## src/rtl/sram_req_queue_pkg.sv

```systemverilog
// Shared SRAM request definitions for the cache/scratchpad controllers.
// Default macro geometry and the request bundle handed to sram_req_queue.
package sram_req_queue_pkg;

    localparam int SRAM_ADDR_W = 9;
    localparam int SRAM_DATA_W = 64;
    localparam int SRAM_MASK_W = SRAM_DATA_W / 8;

    typedef struct packed {
        logic                   write;
        logic [SRAM_ADDR_W-1:0] addr;
        logic [SRAM_DATA_W-1:0] data;
        logic [SRAM_MASK_W-1:0] mask;
    } sram_req_t;

endpackage

```

## src/rtl/sram_resp_fifo.sv

```systemverilog
// Read-response buffer: DEPTH entries, circular, storage left unreset.
// Pointers wrap by compare-and-clear so DEPTH need not be a power of two.
module sram_resp_fifo #(
    parameter int DEPTH  = 2,
    parameter int DATA_W = 64,
    parameter int PW     = $clog2(DEPTH),
    parameter int CW     = $clog2(DEPTH + 1)
) (
    input  logic              clock,
    input  logic              reset,
    input  logic              push,
    input  logic              pop,
    input  logic [DATA_W-1:0] push_data,
    output logic [DATA_W-1:0] head,
    output logic [CW-1:0]     count
);

    logic [DATA_W-1:0] mem [DEPTH];
    logic [PW-1:0]     rd_ptr;
    logic [PW-1:0]     wr_ptr;

    function automatic logic [PW-1:0] nxt(input logic [PW-1:0] p);
        return (p == PW'(DEPTH - 1)) ? '0 : p + PW'(1);
    endfunction

    always_ff @(posedge clock) begin
        if (reset) begin
            rd_ptr <= '0;
            wr_ptr <= '0;
            count  <= '0;
        end else begin
            if (push)
                wr_ptr <= nxt(wr_ptr);
            if (pop)
                rd_ptr <= nxt(rd_ptr);
            if (push && !pop)
                count <= count + CW'(1);
            else if (pop && !push)
                count <= count - CW'(1);
        end
    end

    always_ff @(posedge clock) begin
        if (push)
            mem[wr_ptr] <= push_data;
    end

    assign head = mem[rd_ptr];

endmodule

```

## src/rtl/sram_req_queue.sv

```systemverilog
// Request front-end for a 1R1W byte-masked SRAM macro with 1-cycle reads.
// Reads return in order on a backpressured response stream.
module sram_req_queue
    import sram_req_queue_pkg::*;
#(
    parameter int ADDR_W = SRAM_ADDR_W,
    parameter int DATA_W = SRAM_DATA_W,
    parameter int MASK_W = SRAM_MASK_W,
    parameter int DEPTH  = 2
) (
    input  logic              clock,
    input  logic              reset,
    input  logic              io_req_valid,
    output logic              io_req_ready,
    input  logic              io_req_bits_write,
    input  logic [ADDR_W-1:0] io_req_bits_addr,
    input  logic [DATA_W-1:0] io_req_bits_data,
    input  logic [MASK_W-1:0] io_req_bits_mask,
    output logic              io_resp_valid,
    input  logic              io_resp_ready,
    output logic [DATA_W-1:0] io_resp_bits_data,
    output logic              io_busy,
    output logic              sram_W0_en,
    output logic [ADDR_W-1:0] sram_W0_addr,
    output logic [DATA_W-1:0] sram_W0_data,
    output logic [MASK_W-1:0] sram_W0_mask,
    output logic              sram_R0_en,
    output logic [ADDR_W-1:0] sram_R0_addr,
    input  logic [DATA_W-1:0] sram_R0_data
);

    localparam int CW = $clog2(DEPTH + 1);

    logic              inflight;
    logic [CW-1:0]     count;
    logic [CW:0]       occ;
    logic [DATA_W-1:0] head;
    logic              buffered;
    logic              fire;
    logic              push;
    logic              pop;

    // Credit covers both the beat in flight and every buffered beat.
    assign buffered     = (count != '0);
    assign occ          = {1'b0, count} + {{CW{1'b0}}, inflight};
    assign io_req_ready = !reset && (occ < (CW + 1)'(DEPTH));
    assign fire         = io_req_valid && io_req_ready;

    assign sram_W0_en   = fire && io_req_bits_write;
    assign sram_W0_addr = io_req_bits_addr;
    assign sram_W0_data = io_req_bits_data;
    assign sram_W0_mask = io_req_bits_mask;
    assign sram_R0_en   = fire && !io_req_bits_write;
    assign sram_R0_addr = io_req_bits_addr;

    always_ff @(posedge clock) begin
        if (reset)
            inflight <= 1'b0;
        else
            inflight <= sram_R0_en;
    end

    // Empty buffer: flow through; otherwise the returning beat queues behind the head.
    assign push = inflight && (buffered || !io_resp_ready);
    assign pop  = buffered && io_resp_ready;

    assign io_resp_valid     = !reset && (inflight || buffered);
    assign io_resp_bits_data = buffered ? head : sram_R0_data;
    assign io_busy           = !reset && (inflight || buffered);

    sram_resp_fifo #(
        .DEPTH  (DEPTH),
        .DATA_W (DATA_W)
    ) u_fifo (
        .clock     (clock),
        .reset     (reset),
        .push      (push),
        .pop       (pop),
        .push_data (sram_R0_data),
        .head      (head),
        .count     (count)
    );

endmodule
```

## config.mk

```make
export PLATFORM = asap7
export DESIGN_NAME = sram_req_queue
export DESIGN_NICKNAME = d
export VERILOG_FILES = /design/src/rtl/sram_req_queue_pkg.sv /design/src/rtl/sram_resp_fifo.sv /design/src/rtl/sram_req_queue.sv
export SDC_FILE = /design/constraint.sdc
export NUM_CORES = 1
export LEC_CHECK = 0
export BUFFER_PORTS_ARGS = -buffer_cell BUFx2_ASAP7_75t_R
export CORE_MARGIN = 3
export CORE_UTILIZATION = 40
export CORNER = TC
export CTS_CLUSTER_SIZE = 8
export DETAILED_ROUTE_END_ITERATION = 7
export GPL_ROUTABILITY_DRIVEN = 0
export GPL_TIMING_DRIVEN = 0
export PLACE_DENSITY = 0.67
export RECOVER_POWER = 100
export SKIP_LAST_GASP = 1
export SYNTH_ARGS = -nofsm -noshare
export SYNTH_HDL_FRONTEND = slang
export SYNTH_HIERARCHICAL = 1
export SYNTH_MINIMUM_KEEP_SIZE = 0
export SYNTH_SLANG_ARGS = --single-unit
export TNS_END_PERCENT = 1
```

## constraint.sdc

```tcl
# times in ps, capacitances in fF
create_clock -name clock -period 426 [get_ports clock]
set_clock_uncertainty 20 [all_clocks]
set_input_delay 42.6 -clock clock [delete_from_list [all_inputs] [get_ports clock]]
set_output_delay 42.6 -clock clock [all_outputs]
set_load 2 [all_outputs]
```

## asap7_excerpts/config.mk

```make
# Excerpt of asap7/config.mk
# The design's config.mk overrides what is set with ?=.
export DONT_USE_CELLS          = *x1p*_ASAP7* *xp*_ASAP7*
export DONT_USE_CELLS          += SDF* ICG*
export IO_PLACER_H             ?= M4
export IO_PLACER_V             ?= M5
export PLACE_DENSITY ?= 0.60
export MIN_ROUTING_LAYER       ?= M2
export MIN_CLK_ROUTING_LAYER   ?= M4
export MAX_ROUTING_LAYER       ?= M7
```

## asap7_excerpts/tech.lef

```lef
# Excerpt of asap7/lef/asap7_tech_1x_201209.lef
LAYER M1
  TYPE ROUTING ;
  DIRECTION VERTICAL ;
  PITCH 0.036 ;
  WIDTH 0.018 ;
END M1
LAYER M2
  TYPE ROUTING ;
  DIRECTION HORIZONTAL ;
  WIDTH 0.018 ;
  PITCH 0.045 0.036 ;
END M2
LAYER M3
  TYPE ROUTING ;
  DIRECTION VERTICAL ;
  PITCH 0.036 ;
  WIDTH 0.018 ;
END M3
LAYER M4
  TYPE ROUTING ;
  DIRECTION HORIZONTAL ;
  PITCH 0.048 ;
  WIDTH 0.024 ;
END M4
LAYER M5
  TYPE ROUTING ;
  DIRECTION VERTICAL ;
  PITCH 0.048 ;
  WIDTH 0.024 ;
END M5
LAYER M6
  TYPE ROUTING ;
  DIRECTION HORIZONTAL ;
  PITCH 0.064 ;
  WIDTH 0.032 ;
END M6
LAYER M7
  TYPE ROUTING ;
  DIRECTION VERTICAL ;
  PITCH 0.064 ;
  WIDTH 0.032 ;
  TYPE ROUTING ;
  DIRECTION VERTICAL ;
END M7
# Excerpt of asap7/lef/asap7sc7p5t_28_R_1x_220121a.lef
SITE asap7sc7p5t
  CLASS CORE ;
  SIZE 0.054 BY 0.270 ;
END asap7sc7p5t
```

## asap7_excerpts/setRC.tcl

```tcl
# Excerpt of asap7/setRC.tcl
# Resistance in kohm and capacitance in fF, per um of wire. Final timing uses extracted values instead.
set_layer_rc -layer M2 -resistance 4.62311E-02 -capacitance 1.84542E-01
set_layer_rc -layer M3 -resistance 3.63251E-02 -capacitance 1.53955E-01
set_layer_rc -layer M4 -resistance 2.03083E-02 -capacitance 1.89434E-01
set_layer_rc -layer M5 -resistance 1.93005E-02 -capacitance 1.71593E-01
set_layer_rc -layer M6 -resistance 1.18619E-02 -capacitance 1.76146E-01
set_layer_rc -layer M7 -resistance 1.25311E-02 -capacitance 1.47030E-01
set_wire_rc -signal -resistance 3.23151E-02 -capacitance 1.73323E-01
set_wire_rc -clock -resistance 5.13971E-02 -capacitance 1.44549E-01
```

## asap7_excerpts/cells.lib

```liberty
/* An excerpt, not the whole library; the values are those that the flow read. Cells: for some kinds
   of gate, the type with the most instances after synthesis of the first run. It also covers part
   of the worst setup path after layout of the first run. Delay tables are given for some arcs of
   that path, cut to the rows and columns near its slews and loads. Of an arc's conditions, only
   those that set its delay on the path are kept. The other tables are samples, cut to their first
   index points. Units and nominal conditions, the same in each file, are given once. Other cells,
   attributes and tables are omitted. */
/* asap7/lib/NLDM/asap7sc7p5t_AO_RVT_TT_nldm_211120.lib.gz */
library (asap7sc7p5t_AO_RVT_TT_nldm_211120) {
  delay_model : table_lookup;
  capacitive_load_unit (1,ff);
  leakage_power_unit : "1pW";
  time_unit : "1ps";
  voltage_unit : "1V";
  nom_temperature : 25;
  nom_voltage : 0.7;
  operating_conditions (PVT_0P7V_25C) {
    process : 1;
    temperature : 25;
    voltage : 0.7;
  }
  lu_table_template (delay_template_7x7_x1) {
    variable_1 : input_net_transition;
    variable_2 : total_output_net_capacitance;
  }
  cell (AO21x1_ASAP7_75t_R) {
    area : 0.08748;
    leakage_power () {
      value : 121.333;
    }
    pin (Y) {
      direction : output;
      function : "(A1 * A2) + (B)";
    }
    pin (A1) {
      direction : input;
      capacitance : 0.556025;
    }
    pin (A2) {
      direction : input;
      capacitance : 0.57002;
    }
    pin (B) {
      direction : input;
      capacitance : 0.570737;
    }
  }
  cell (AO21x2_ASAP7_75t_R) {
    area : 0.10206;
    pin (Y) {
      direction : output;
      function : "(A1 * A2) + (B)";
      timing () {
        related_pin : "B";
        timing_sense : positive_unate;
        timing_type : combinational;
        when : "(!A1 * A2)";
        cell_fall (delay_template_7x7_x1) {
          index_1 ("5, 10, 20");
          index_2 ("1.44, 2.88");
          values ( \
            "25.3696, 28.8538", \
            "26.6295, 30.1124", \
            "29.1894, 32.6963" \
          );
        }
      }
    }
    pin (A1) {
      direction : input;
      capacitance : 0.556339;
    }
    pin (A2) {
      direction : input;
      capacitance : 0.5718;
    }
    pin (B) {
      direction : input;
      capacitance : 0.572446;
    }
  }
}
/* asap7/lib/NLDM/asap7sc7p5t_INVBUF_RVT_TT_nldm_220122.lib.gz */
library (asap7sc7p5t_INVBUF_RVT_TT_nldm_211120) {
  lu_table_template (delay_template_7x7_x1) {
    variable_1 : input_net_transition;
    variable_2 : total_output_net_capacitance;
  }
  cell (BUFx2_ASAP7_75t_R) {
    area : 0.0729;
    leakage_power () {
      value : 136.426;
    }
    pin (Y) {
      direction : output;
      function : "A";
      timing () {
        related_pin : "A";
        timing_sense : positive_unate;
        timing_type : combinational;
        cell_fall (delay_template_7x7_x1) {
          index_1 ("5, 10, 20");
          index_2 ("1.44, 2.88, 5.76, 11.52, 23.04");
          values ( \
            "18.469, 21.5177, 26.7805, 36.4587, 55.2937", \
            "20.1543, 23.2247, 28.4881, 38.1668, 57.0363", \
            "23.8343, 26.8191, 32.0155, 41.7962, 60.6564" \
          );
        }
      }
    }
    pin (A) {
      direction : input;
      capacitance : 0.534279;
    }
  }
  cell (INVx1_ASAP7_75t_R) {
    area : 0.04374;
    pin (Y) {
      direction : output;
      function : "!A";
      timing () {
        related_pin : "A";
        timing_sense : negative_unate;
        timing_type : combinational;
        cell_rise (delay_template_7x7_x1) {
          index_1 ("20, 40");
          index_2 ("1.44, 2.88, 5.76");
          values ( \
            "15.2686, 21.1646, 32.4575", \
            "20.6986, 28.2361, 39.9619" \
          );
        }
      }
    }
    pin (A) {
      direction : input;
      capacitance : 0.619928;
    }
  }
}
/* asap7/lib/NLDM/asap7sc7p5t_SEQ_RVT_TT_nldm_220123.lib */
library (asap7sc7p5t_SEQ_RVT_TT_nldm_220123) {
  lu_table_template (delay_template_7x7) {
    variable_1 : input_net_transition;
    variable_2 : total_output_net_capacitance;
  }
  power_lut_template (passive_power_template_7x1) {
    variable_1 : input_transition_time;
  }
  cell (DFFHQNx1_ASAP7_75t_R) {
    area : 0.2916;
    leakage_power () {
      value : 229.737;
    }
    pin (QN) {
      direction : output;
      function : "IQN";
      timing () {
        related_pin : "CLK";
        timing_sense : non_unate;
        timing_type : rising_edge;
        cell_fall (delay_template_7x7) {
          index_1 ("5, 10, 20");
          index_2 ("1.44, 2.88");
          values ( \
            "50.6291, 58.9449", \
            "52.3665, 60.6831", \
            "55.6394, 63.9543" \
          );
        }
      }
    }
    pin (CLK) {
      direction : input;
      capacitance : 0.474736;
      internal_power () {
        when : "(!D * !QN)";
        fall_power (passive_power_template_7x1) {
          index_1 ("5, 10");
          values ( \
            "0.573837, 0.570405" \
          );
        }
      }
    }
    pin (D) {
      direction : input;
      capacitance : 0.558822;
    }
    ff (IQN,IQNN) {
      clocked_on : "CLK";
      next_state : "!D";
    }
  }
}
/* asap7/lib/NLDM/asap7sc7p5t_SIMPLE_RVT_TT_nldm_211120.lib.gz */
library (asap7sc7p5t_SIMPLE_RVT_TT_nldm_211120) {
  lu_table_template (delay_template_7x7_x1) {
    variable_1 : input_net_transition;
    variable_2 : total_output_net_capacitance;
  }
  power_lut_template (power_template_7x7_x1) {
    variable_1 : input_transition_time;
    variable_2 : total_output_net_capacitance;
  }
  cell (AND2x2_ASAP7_75t_R) {
    area : 0.08748;
    pin (Y) {
      direction : output;
      function : "(A * B)";
      timing () {
        related_pin : "B";
        timing_sense : positive_unate;
        timing_type : combinational;
        cell_fall (delay_template_7x7_x1) {
          index_1 ("10, 20, 40, 80");
          index_2 ("1.44, 2.88");
          values ( \
            "20.6979, 23.8095", \
            "24.3725, 27.4639", \
            "30.8326, 34.0313", \
            "39.9316, 43.3393" \
          );
        }
      }
    }
    pin (A) {
      direction : input;
      capacitance : 0.483326;
    }
    pin (B) {
      direction : input;
      capacitance : 0.526322;
    }
  }
  cell (NOR2x1_ASAP7_75t_R) {
    area : 0.08748;
    leakage_power () {
      value : 82.0628;
    }
    pin (Y) {
      direction : output;
      function : "(!A * !B)";
      internal_power () {
        related_pin : "B";
        rise_power (power_template_7x7_x1) {
          index_1 ("5, 10");
          index_2 ("0.72, 1.44");
          values ( \
            "0.228081, 0.232551", \
            "0.22085, 0.227728" \
          );
        }
      }
    }
    pin (A) {
      direction : input;
      capacitance : 1.00136;
    }
    pin (B) {
      direction : input;
      capacitance : 1.01718;
    }
  }
  cell (NOR2x2_ASAP7_75t_R) {
    area : 0.1458;
    pin (Y) {
      direction : output;
      function : "(!A * !B)";
      timing () {
        related_pin : "B";
        timing_sense : negative_unate;
        timing_type : combinational;
        cell_fall (delay_template_7x7_x1) {
          index_1 ("40, 80, 160");
          index_2 ("1.44, 2.88, 5.76");
          values ( \
            "15.4181, 19.7415, 26.3428", \
            "20.3562, 26.1443, 35.2838", \
            "27.1927, 35.0518, 47.4939" \
          );
        }
      }
    }
    pin (A) {
      direction : input;
      capacitance : 1.93079;
    }
    pin (B) {
      direction : input;
      capacitance : 2.05083;
    }
  }
}
```

Cells and area after synthesis of the first run, for the excerpt's cell types
{"cell": "DFFHQNx1", "count": 134, "area_um2": 39.074}
{"cell": "NOR2x1", "count": 129, "area_um2": 11.285}
{"cell": "BUFx2", "count": 109, "area_um2": 7.946}
{"cell": "AO21x1", "count": 97, "area_um2": 8.486}
{"cell": "AO21x2", "count": 96, "area_um2": 9.798}
{"cell": "INVx1", "count": 70, "area_um2": 3.062}
{"cell": "AND2x2", "count": 69, "area_um2": 6.036}
{"cell": "NOR2x2", "count": 2, "area_um2": 0.292}
{"cell": "types not in the excerpt (15)", "count": 183, "area_um2": 20.383}
{"cell": "all cells", "count": 889, "area_um2": 106.361}

Slew, load and delay along the final worst setup path of the first run
Loads are pin plus wire capacitance. Wire resistance can move a delay away from a plain table lookup.
{"block": "layout_path_start", "path_kind": "register -> output", "launch_clk_at_ps": 83.3}
{"cell": "DFFHQNx1", "arc": "CLK to QN", "edges": "rise to fall", "wire_delay_in_ps": 0.0, "input_slew_ps": 15.3, "output_load_fF": 2.18, "cell_delay_ps": 58.3, "out_arrival_ps": 141.7}
{"cell": "INVx1", "arc": "A to Y", "edges": "fall to rise", "wire_delay_in_ps": 0.1, "input_slew_ps": 30.8, "output_load_fF": 4.33, "cell_delay_ps": 30.6, "out_arrival_ps": 172.4}
{"cell": "NOR2x2", "arc": "B to Y", "edges": "rise to fall", "wire_delay_in_ps": 0.4, "input_slew_ps": 44.7, "output_load_fF": 2.69, "cell_delay_ps": 19.8, "out_arrival_ps": 192.6}
{"cell": "BUFx6f", "arc": "A to Y", "edges": "fall to fall", "wire_delay_in_ps": 0.2, "input_slew_ps": 21.9, "output_load_fF": 8.49, "cell_delay_ps": 24.7, "out_arrival_ps": 217.6}
{"cell": "BUFx2", "arc": "A to Y", "edges": "fall to fall", "wire_delay_in_ps": 2.8, "input_slew_ps": 18.1, "output_load_fF": 7.63, "cell_delay_ps": 34.0, "out_arrival_ps": 254.3}
{"cell": "AND2x2", "arc": "B to Y", "edges": "fall to fall", "wire_delay_in_ps": 1.1, "input_slew_ps": 32.1, "output_load_fF": 0.65, "cell_delay_ps": 26.5, "out_arrival_ps": 281.9}
{"cell": "AO21x2", "arc": "B to Y", "edges": "fall to fall", "wire_delay_in_ps": 0.0, "input_slew_ps": 7.8, "output_load_fF": 0.62, "cell_delay_ps": 24.1, "out_arrival_ps": 306.1}
{"cell": "BUFx2", "arc": "A to Y", "edges": "fall to fall", "wire_delay_in_ps": 0.0, "input_slew_ps": 8.6, "output_load_fF": 2.85, "cell_delay_ps": 22.5, "out_arrival_ps": 328.6}
{"block": "layout_capture", "t_arrival_ps": 329.0, "t_required_ps": 363.4, "setup_slack_ps": 34.4}

==> impl_metrics.ini, run 1 <==
[synthesis]
yosysSeqAreaShare_pct = 36.74
synth_xor_area_share_pct = 0.4524
syn_avg_cell_area_um2 = 0.1196
synth_cell_types = 23
synth_fa_ha_area_share_pct = 0
synthesis.area_um2 = 106.4
ys_warn_count = 33
synth_comb_area_leader = compound AO/OA/AOI/OAI gates
ys_ff_latch = 134
synth_simple_gate_area_share_pct = 22.63
synth_compound_area_share_pct = 23.81
synthCells = 889
synth_fp_nets = 1039

[finish]
seq_area_um2 = 39.07
multiInputGateArea_um2 = 49.82
fin_util_pct = 58.00
drive_above_1_share_pct = 64.21
area_growth_pct = 41.19
n_fill_cell = 1434
final_area_um2 = 150.2
antenna_cells = 0
nNetsFinal = 1548
final_cells = 1529

[clocking]
clock-sinks = 134
cts_tree = built
cts_resized = 0
cts_max_level = 4
clk_path_buf_depth = 2
clock-root-buffer = BUFx4
clkTransAtPathRegs_ps = 15
cts_buffers = 17
insertion_delay_ps = 83

[floorplanning]
die_w_um = 22.31
start_util_pct = 41.08
dieArea_um2 = 497.6
rows = 59
ios = 309
core_um2 = 258.9
die_y_um = 22.31

[flow_run]
maxCapViolCount = 0

[sta]
clock.fmax_ghz = 2.553
final.setup.tns_ps = 0
setup_viol_count_final = 0
hold_viol = 0
rsz0062_at_grt = false
period_needed_ps = 391.6
setup_ws_ps = 34.37
slew_headroom_pct = 72.55
fin_crit_sh_pct = 91.93
worst_pin_slew_ps = 87.85
slew_violations = 0

[pwr]
switchingPower_uw = 845.2
powerDensity_nw_per_um2 = 17150
p_int_uw = 1730
ir_drop_mv = 6.081
p_seq_share_pct = 30.5
swShare_pct = 32.82
leakagePower_uw = 0.1336
p_clk_share_pct = 16.5
p_comb_share_pct = 52.9

[critical_path]
end_kind = output port
critPathArrivalTime_ps = 329
startpoint_type = register
crit_type = reg2out
cp.required_ps = 363
crit_fanout = 10

[hold_path]
hold_path.class = in2reg

[detailed_routing]
drcViolationCount = 0
drt_wl_total_um = 3420
routedWlPerCell_um = 2.237
vias_per_cell = 5.838
ant_nets = 0
wl_m4_um = 510
detail_route.iter0.violations = 127
drt-m2-wl_um = 1109
via_count = 8927
firstDrtPassIters = 4
m3WireLength_um = 1465

[placed_design]
pre_cts_ws_ps = 89.97
port_buffers = 227
hpwl_um = 2563
placed_cell_area_um2 = 126.4
dp_cells = 1234

[grt]
grt_pass1_wl_um = 5043
grt_overflow = 0
grt_start_max_net_pins = 17
grt_pass1_vias = 8785
grt.total_usage_pct = 8.073

[run_status]
status = completed
[state kept, by name (all words and copies together) (netlist names), named ones only]
register / cells
u_fifo/mem: 128
u_fifo/count: 2
u_fifo/rd_ptr: 1
u_fifo/wr_ptr: 1
inflight: 1
[critical path, cell delays in order, from the launching register on]
cell and delay [ps]:
DFFHQNx1 58, INVx1 31, NOR2x2 20, BUFx6f 25, BUFx2 34, AND2x2 27, AO21x2 24, BUFx2 22
[path summary, 6_finish.rpt]
check	slack [ps]	to	depth (start not counted)	startpoint
setup / recovery	34	io_resp_bits_data[32]	7	u_fifo/count[0]
hold / removal	3	u_fifo/mem[1][54]	4	sram_R0_data[54]
setup reg to reg	38	u_fifo/mem[0][22]	9	u_fifo/count[0]
hold reg to reg	52	u_fifo/mem[1][2]	2	u_fifo/mem[1][2]
[power by group through the flow]
| stage | Combinational [µW] | Clock, µW | Sequential, µW |
|---|---|---|---|
| global placement | 1270 | 0 | 797 |
| CTS | 1400 | 429 | 786 |
| detailed placement | 1270 | 0 | 798 |
| global route | 1440 | 442 | 796 |
| finish | 1360 | 426 | 786 |
| floorplan | 1000 | 0 | 789 |
[placed cells by master (no fill, tap or decap), drive strengths merged]
master and n:
BUF 662, AO21 193, DFFHQN 134, NOR2 131
INV 78, AND2 70, NAND2 65, OA21 65
AND3 3, XNOR2 3, AOI21 2, OR3 2
OR2 1, AOI211 1, AND4 1
[cells in the mapped netlist]
cell / n / area, µm²
AND2x4: 1 / 0.1458
BUFx2: 109 / 7.946
INVx3: 1 / 0.07290
BUFx3: 10 / 0.8748
OR3x1: 2 / 0.1750
AND3x1: 3 / 0.2624
BUFx4f: 5 / 0.5832
BUFx6f: 10 / 1.458
INVx1: 70 / 3.062
AO21x1: 97 / 8.486
OA21x2: 65 / 6.634
AO21x2: 96 / 9.798
AOI211x1: 1 / 0.1750
AND4x1: 1 / 0.1021
DFFHQNx1: 134 / 39.07
AOI21x1: 2 / 0.2333
NOR2x1: 129 / 11.28
XNOR2x2: 3 / 0.4811
NAND2x1: 65 / 5.686
NOR2x2: 2 / 0.2916
AND2x2: 69 / 6.036
BUFx12f: 13 / 3.412
OR2x2: 1 / 0.08748
[cells by family (layout without fill, tap and decap cells)]
kind of cell,after synthesis,count (layout)
compound gates,261,261
flops,134,134
simple gates,273,273
xor+xnor,3,3
buf+inv,218,740
[cell type report]
cell class                 count  share of cell area (%)
tap                          118                   2.291
clock buffer                  25                   3.534
timing repair buffer         490                   23.79
buffer                       147                   8.738
sequential                   134                   26.02
clock inverter                 7                  0.3883
multi-input combinational    537                   33.17
inverter                      71                   2.068
[routing by layer]
metal / part of all wire, % / GRT usage [%] / up-vias
M7: 0 / 0 / -
M6: 0 / 0 / 0
M5: 9.8 / 4.883 / 2
M4: 15 / 6.159 / 194
M3: 43 / 14.83 / 517
M2: 32 / 14.18 / 4467
M1: - / - / 3747
[metrics by stage]
| stage | hold WS (ps) | power, µW |
|---|---|---|
| 2_1_floorplan | 24.45 | 1792 |
| 3_3_place_gp | 44.04 | 2063 |
| 3_5_place_dp | 44.44 | 2066 |
| 4_1_cts | -23.57 | 2611 |
| 5_1_grt | 0.7471 | 2679 |
| 6_report | 3.287 | 2575 |
[timing repair]
action	CTS	global route
endpoints found under the hold margin	134	10
setup buffers	0	0
hold buffers	254	9
endpoints found under the setup margin	0	0
(Power assumes the default switching activity.)
==> run 2: changes to the inputs <==
--- a/config.mk
+++ b/config.mk
@@ -5,6 +5,7 @@
 export SDC_FILE = /design/constraint.sdc
 export NUM_CORES = 1
 export LEC_CHECK = 0
+export ABC_AREA = 1
 export BUFFER_PORTS_ARGS = -buffer_cell BUFx2_ASAP7_75t_R
 export CORE_MARGIN = 3
 export CORE_UTILIZATION = 40
==> impl_metrics.ini, run 2 <==
[run_status]
status = completed

[finish]
layout_commonest_cell = BUFx2
largest_register_ffs = 128
nNetsFinal = 1616
antenna_cells = 0
drive_above_1_share_pct = 50.85
final_cell_mix = BUFx2, INVx1, NOR2x1, DFFHQNx1, AO21x1
largest-register = u_fifo/mem
n_fill_cell = 1434
final_area_um2 = 155.4
reg.largest.list = u_fifo/mem x128, u_fifo/count x2
area_growth_pct = 41.23

[hold_path]
hold_path.class = in2reg

[detailed_routing]
ant_nets = 0
vias_per_cell = 5.771
drcViolationCount = 0
drt_wl_total_um = 3426
via_count = 9216
routedWlPerCell_um = 2.145
detail_route.iter0.violations = 102
firstDrtPassIters = 2

[grt]
grt_pass1_vias = 9003
grt_pass1_wl_um = 5053
grt.total_usage_pct = 7.978
grt_overflow = 0
grt_start_max_net_pins = 17

[synthesis]
synth_compound_area_share_pct = 23.71
synth_fa_ha_area_share_pct = 0
synth_common_cells = INVx1, DFFHQNx1, NOR2x1
synth_simple_gate_area_share_pct = 22.38
yosysTopAreaCell = DFFHQNx1
synth_cell_types = 21
ys.flop_type = DFFHQNx1
synth_comb_area_leader = compound AO/OA/AOI/OAI gates
yosysSeqAreaShare_pct = 35.51
yosys.area.top_type_share_pct = 35.51
async_flop_share_pct = 0
synth_fp_nets = 1108
synth_xor_area_share_pct = 0.2915
ys_ff_latch = 134
ys_warn_count = 33
synthCells = 958
synthesis.area_um2 = 110.1
syn_avg_cell_area_um2 = 0.1149
synth_most_common_cell = INVx1
ys_top_cells_by_area = DFFHQNx1, NOR2x1, AO21x1, NAND2x1, BUFx2

[pwr]
leakagePower_uw = 0.1440
powerDensity_nw_per_um2 = 15340
ir_drop_mv = 5.584

[clocking]
insertion_delay_ps = 83
clk_path_buf_depth = 2
clkTransAtPathRegs_ps = 15
clock-root-buffer = BUFx4
cts_buffers = 17
cts_tree = built
clock-sinks = 134
cts_max_level = 4

[critical_path]
critPathArrivalTime_ps = 455
crit_fanout = 10
end_kind = register
cp.required_ps = 475
crit_type = reg2reg
startpoint_type = register

[sta]
slew_violations = 0
hold_viol = 0
worst_pin_slew_ps = 66.21
slew_headroom_pct = 79.31
rsz0062_at_grt = false
setup_viol_count_final = 0
period_needed_ps = 405.7
fin_crit_sh_pct = 95.23
final.setup.tns_ps = 0
clock.fmax_ghz = 2.465

[placed_design]
port_buffers = 227
hpwl_um = 2606
placed_cell_area_um2 = 130.1

[floorplanning]
core_um2 = 267.7
start_util_pct = 41.11
rows = 60
die_w_um = 22.59
dieArea_um2 = 510.1
die_y_um = 22.59
ios = 309

[flow_run]
maxCapViolCount = 0
==> run 2: metal layers <==
metal	vias up	track usage, %	routed length (µm)
M7	-	0	0
M6	0	0	0
M5	0	4.739	338
M4	188	5.465	489
M3	527	14.91	1468
M2	4621	14.38	1130
M1	3880	-	-
==> run 2: power breakdown <==
group          total (µW)  internal [µW]  switching, µW  leakage [µW]
logic                1180            610            568         0.104
clock network         457            310            147       0.00961
registers             748            642            106        0.0300
==> run 2: through the flow <==
step / total power, µW / worst slack (ps) / std cells / hold WS, ps / utilization, %
CTS: 2399 / 26.64 / 1592 / 0.02476 / 57.98
finish: 2384 / 20.31 / 1597 / 4.627 / 58.06
floorplan: 1596 / 81.27 / 958 / 19.81 / -
global placement: 1818 / 53.81 / 1305 / 41.57 / 48.60
detailed placement: 1821 / 51.44 / 1305 / 42.73 / 48.60
global route: 2475 / 8.862 / 1597 / 0.3040 / 58.06
==> run 2: cells by family (layout without fill, tap and decap cells) <==
logic type	after synthesis	count (layout)
buffers and inverters	285	804
XOR/XNOR	2	2
AO/OA/AOI/OAI	264	264
AND/OR/NAND/NOR	273	273
flip-flops	134	134
==> run 2: what timing repair did <==
item                                   in CTS  in global routing
endpoints found under the hold margin     134                  5
hold buffers                              257                  5
setup buffers                               0                  0
gates resized for setup                     0                  0
==> run 2: worst max-delay path: stages (launching register included) <==
cell      delay [ps]
DFFHQNx1          63
INVx1             27
OR2x2             27
BUFx6f            19
BUFx2             40
OA21x2            41
AND2x2            27
BUFx3             34
BUFx2             41
AO21x1            26
BUFx2             19
==> run 2: final cells by class <==
type	count	area [µm²]	area share [%]
clock buffers	29	6.313	4.062
repair buffers	489	35.65	22.94
inverters	137	5.992	3.856
clock inverters	1	0.07290	0.04690
well taps	120	3.499	2.251
plain buffers	148	13.78	8.865
multi-input cells	539	51.04	32.84
flip-flops and latches	134	39.07	25.14
==> run 2: worst paths after layout <==
path | cells past startpoint | from | slack [ps] | endpoint
worst min-delay path | 4 | sram_R0_data[31] | 5 | u_fifo/mem[1][31]
worst max-delay path | 10 | u_fifo/count[0] | 20 | u_fifo/mem[0][38]
worst max register to register | 10 | u_fifo/count[0] | 20 | u_fifo/mem[0][38]
worst min register to register | 1 | u_fifo/rd_ptr | 40 | register
==> run 3: changes to the inputs <==
--- a/config.mk
+++ b/config.mk
@@ -14,6 +14,7 @@
 export DETAILED_ROUTE_END_ITERATION = 7
 export GPL_ROUTABILITY_DRIVEN = 0
 export GPL_TIMING_DRIVEN = 0
+export HOLD_SLACK_MARGIN = 15.0
 export PLACE_DENSITY = 0.67
 export RECOVER_POWER = 100
 export SKIP_LAST_GASP = 1
==> impl_metrics.ini, run 3 (synthesis gave the netlist of run 2 again) <==
[critical_path]
crit_slowest_cell = DFFHQNx1
crit_buf_inv = 6
crit_type = reg2reg
startpoint_type = register
r2r_start = u_fifo/count[0]
crit_fanout = 10
worst_path_most_repeated_cell = BUFx2
rr_worst_depth = 10
regToRegSetupSlack_ps = 19
end_kind = register
crit_family = buffers and inverters
cpPeakStageDelay_ps = 63
cp.required_ps = 475
critPathArrivalTime_ps = 456
path_cells = INVx1 > OR2x2 > BUFx6f > BUFx2 > OA21x2 > AND2x2 > BUFx3 > BUFx2 > AO21x1 > BUFx2
rr_endpoint = u_fifo/mem[0][44]

[finish]
antenna_cells = 0
final_cell_mix = BUFx2, INVx1, NOR2x1, DFFHQNx1, AO21x1
n_fill_cell = 1408
reg.largest.list = u_fifo/mem x128, u_fifo/count x2
drive_above_1_share_pct = 52.49
largest-register = u_fifo/mem
layout_commonest_cell = BUFx2
area_growth_pct = 44.61
fin_util_pct = 59.45
nNetsFinal = 1667
largest_register_ffs = 128
multiInputGateArea_um2 = 51.04
seq_area_um2 = 39.07

[flow_run]
maxCapViolCount = 0

[clocking]
cts_tree = built
clock-root-buffer = BUFx4
clock-sinks = 134
cts_max_level = 4
cts_setup_buffers = 0
clk_path_buf_depth = 2
cts-hold-fix-buffers = 268
clkTransAtPathRegs_ps = 15
cts_buffers = 17
insertion_delay_ps = 83
cts_resized = 0

[sta]
setup_viol_count_final = 0
slew_violations = 0
hold_viol = 0
clock.fmax_ghz = 2.455
final.setup.tns_ps = 0
slew_headroom_pct = 79.45
fin_crit_sh_pct = 95.60
rsz0062_at_grt = false
worst_pin_slew_ps = 65.76
period_needed_ps = 407.3
setup_ws_ps = 18.75

[run_status]
status = completed

[grt]
grt.total_usage_pct = 8.040
grt_pass1_wl_um = 5095
grt_overflow = 0
grt_pass1_vias = 9028
grt_start_max_net_pins = 17

[detailed_routing]
ant_nets = 0
vias_per_cell = 5.777
firstDrtPassIters = 4
via_count = 9521
detail_route.iter0.violations = 93
routedWlPerCell_um = 2.139
drcViolationCount = 0
drt_wl_total_um = 3525

[hold_path]
min_to = u_fifo/mem[1][27]
hold_path.class = in2reg
min_from = sram_R0_data[27]
whs_path_depth = 5

[floorplanning]
die_y_um = 22.59
ios = 309
die_w_um = 22.59
core_um2 = 267.7
start_util_pct = 41.11
dieArea_um2 = 510.1
rows = 60

[pwr]
leakagePower_uw = 0.1475
ir_drop_mv = 5.925
powerDensity_nw_per_um2 = 15070

[placed_design]
port_buffers = 227
hpwl_um = 2606
pre_cts_ws_ps = 51.44
-- run 3: changes by cell type in the layout (fill, tap and decap cells not counted), sizes merged --
cell  before  now
BUF      666  717
-- run 3: worst max path at each step --
stage | start | to | cells past startpoint
floorplan | u_fifo/count[0] | u_fifo/mem[1][10] | 11
global placement | u_fifo/count[0] | u_fifo/mem[0][46] | 9
detailed placement | u_fifo/count[0] | u_fifo/mem[0][46] | 9
CTS | register | io_resp_bits_data[23] | 7
global route | u_fifo/count[0] | u_fifo/mem[0][39] | 10
finish | u_fifo/count[0] | u_fifo/mem[0][44] | 10
-- run 3: tightest hold or removal path, stage by stage --
cell	delay, ps
BUFx2	15
BUFx2	17
BUFx2	18
BUFx2	19
OA21x2	23
-- run 3: routing by layer --
metal  routed length, µm  GRT usage [%]
M5                   328          4.646
M3                  1550          15.11
M6                     0              0
M2                  1159          14.54
M7                     0              0
M4                   486          5.480
-- run 3: layout make-up --
type | count | area share, %
flip-flops and latches | 134 | 24.55
inverters | 137 | 3.765
well taps | 120 | 2.199
plain buffers | 148 | 8.658
clock buffers | 29 | 3.967
repair buffers | 540 | 24.74
multi-input cells | 539 | 32.08
clock inverters | 1 | 0.04581
-- run 3: where the power goes --
part           leakage (µW)  internal [µW]  switching [µW]
logic                 0.108            618             574
registers            0.0300            642             106
clock network       0.00961            310             148
-- run 3: through the flow --
stage	area, µm²	std cells	hold slack, ps	power, µW
global route	159.1	1648	15.17	2486
finish	159.1	1648	19.09	2398
global placement	130.1	1305	41.57	1818
floorplan	110.1	958	19.81	1596
CTS	156.0	1603	-35.35	2399
detailed placement	130.1	1305	42.73	1821
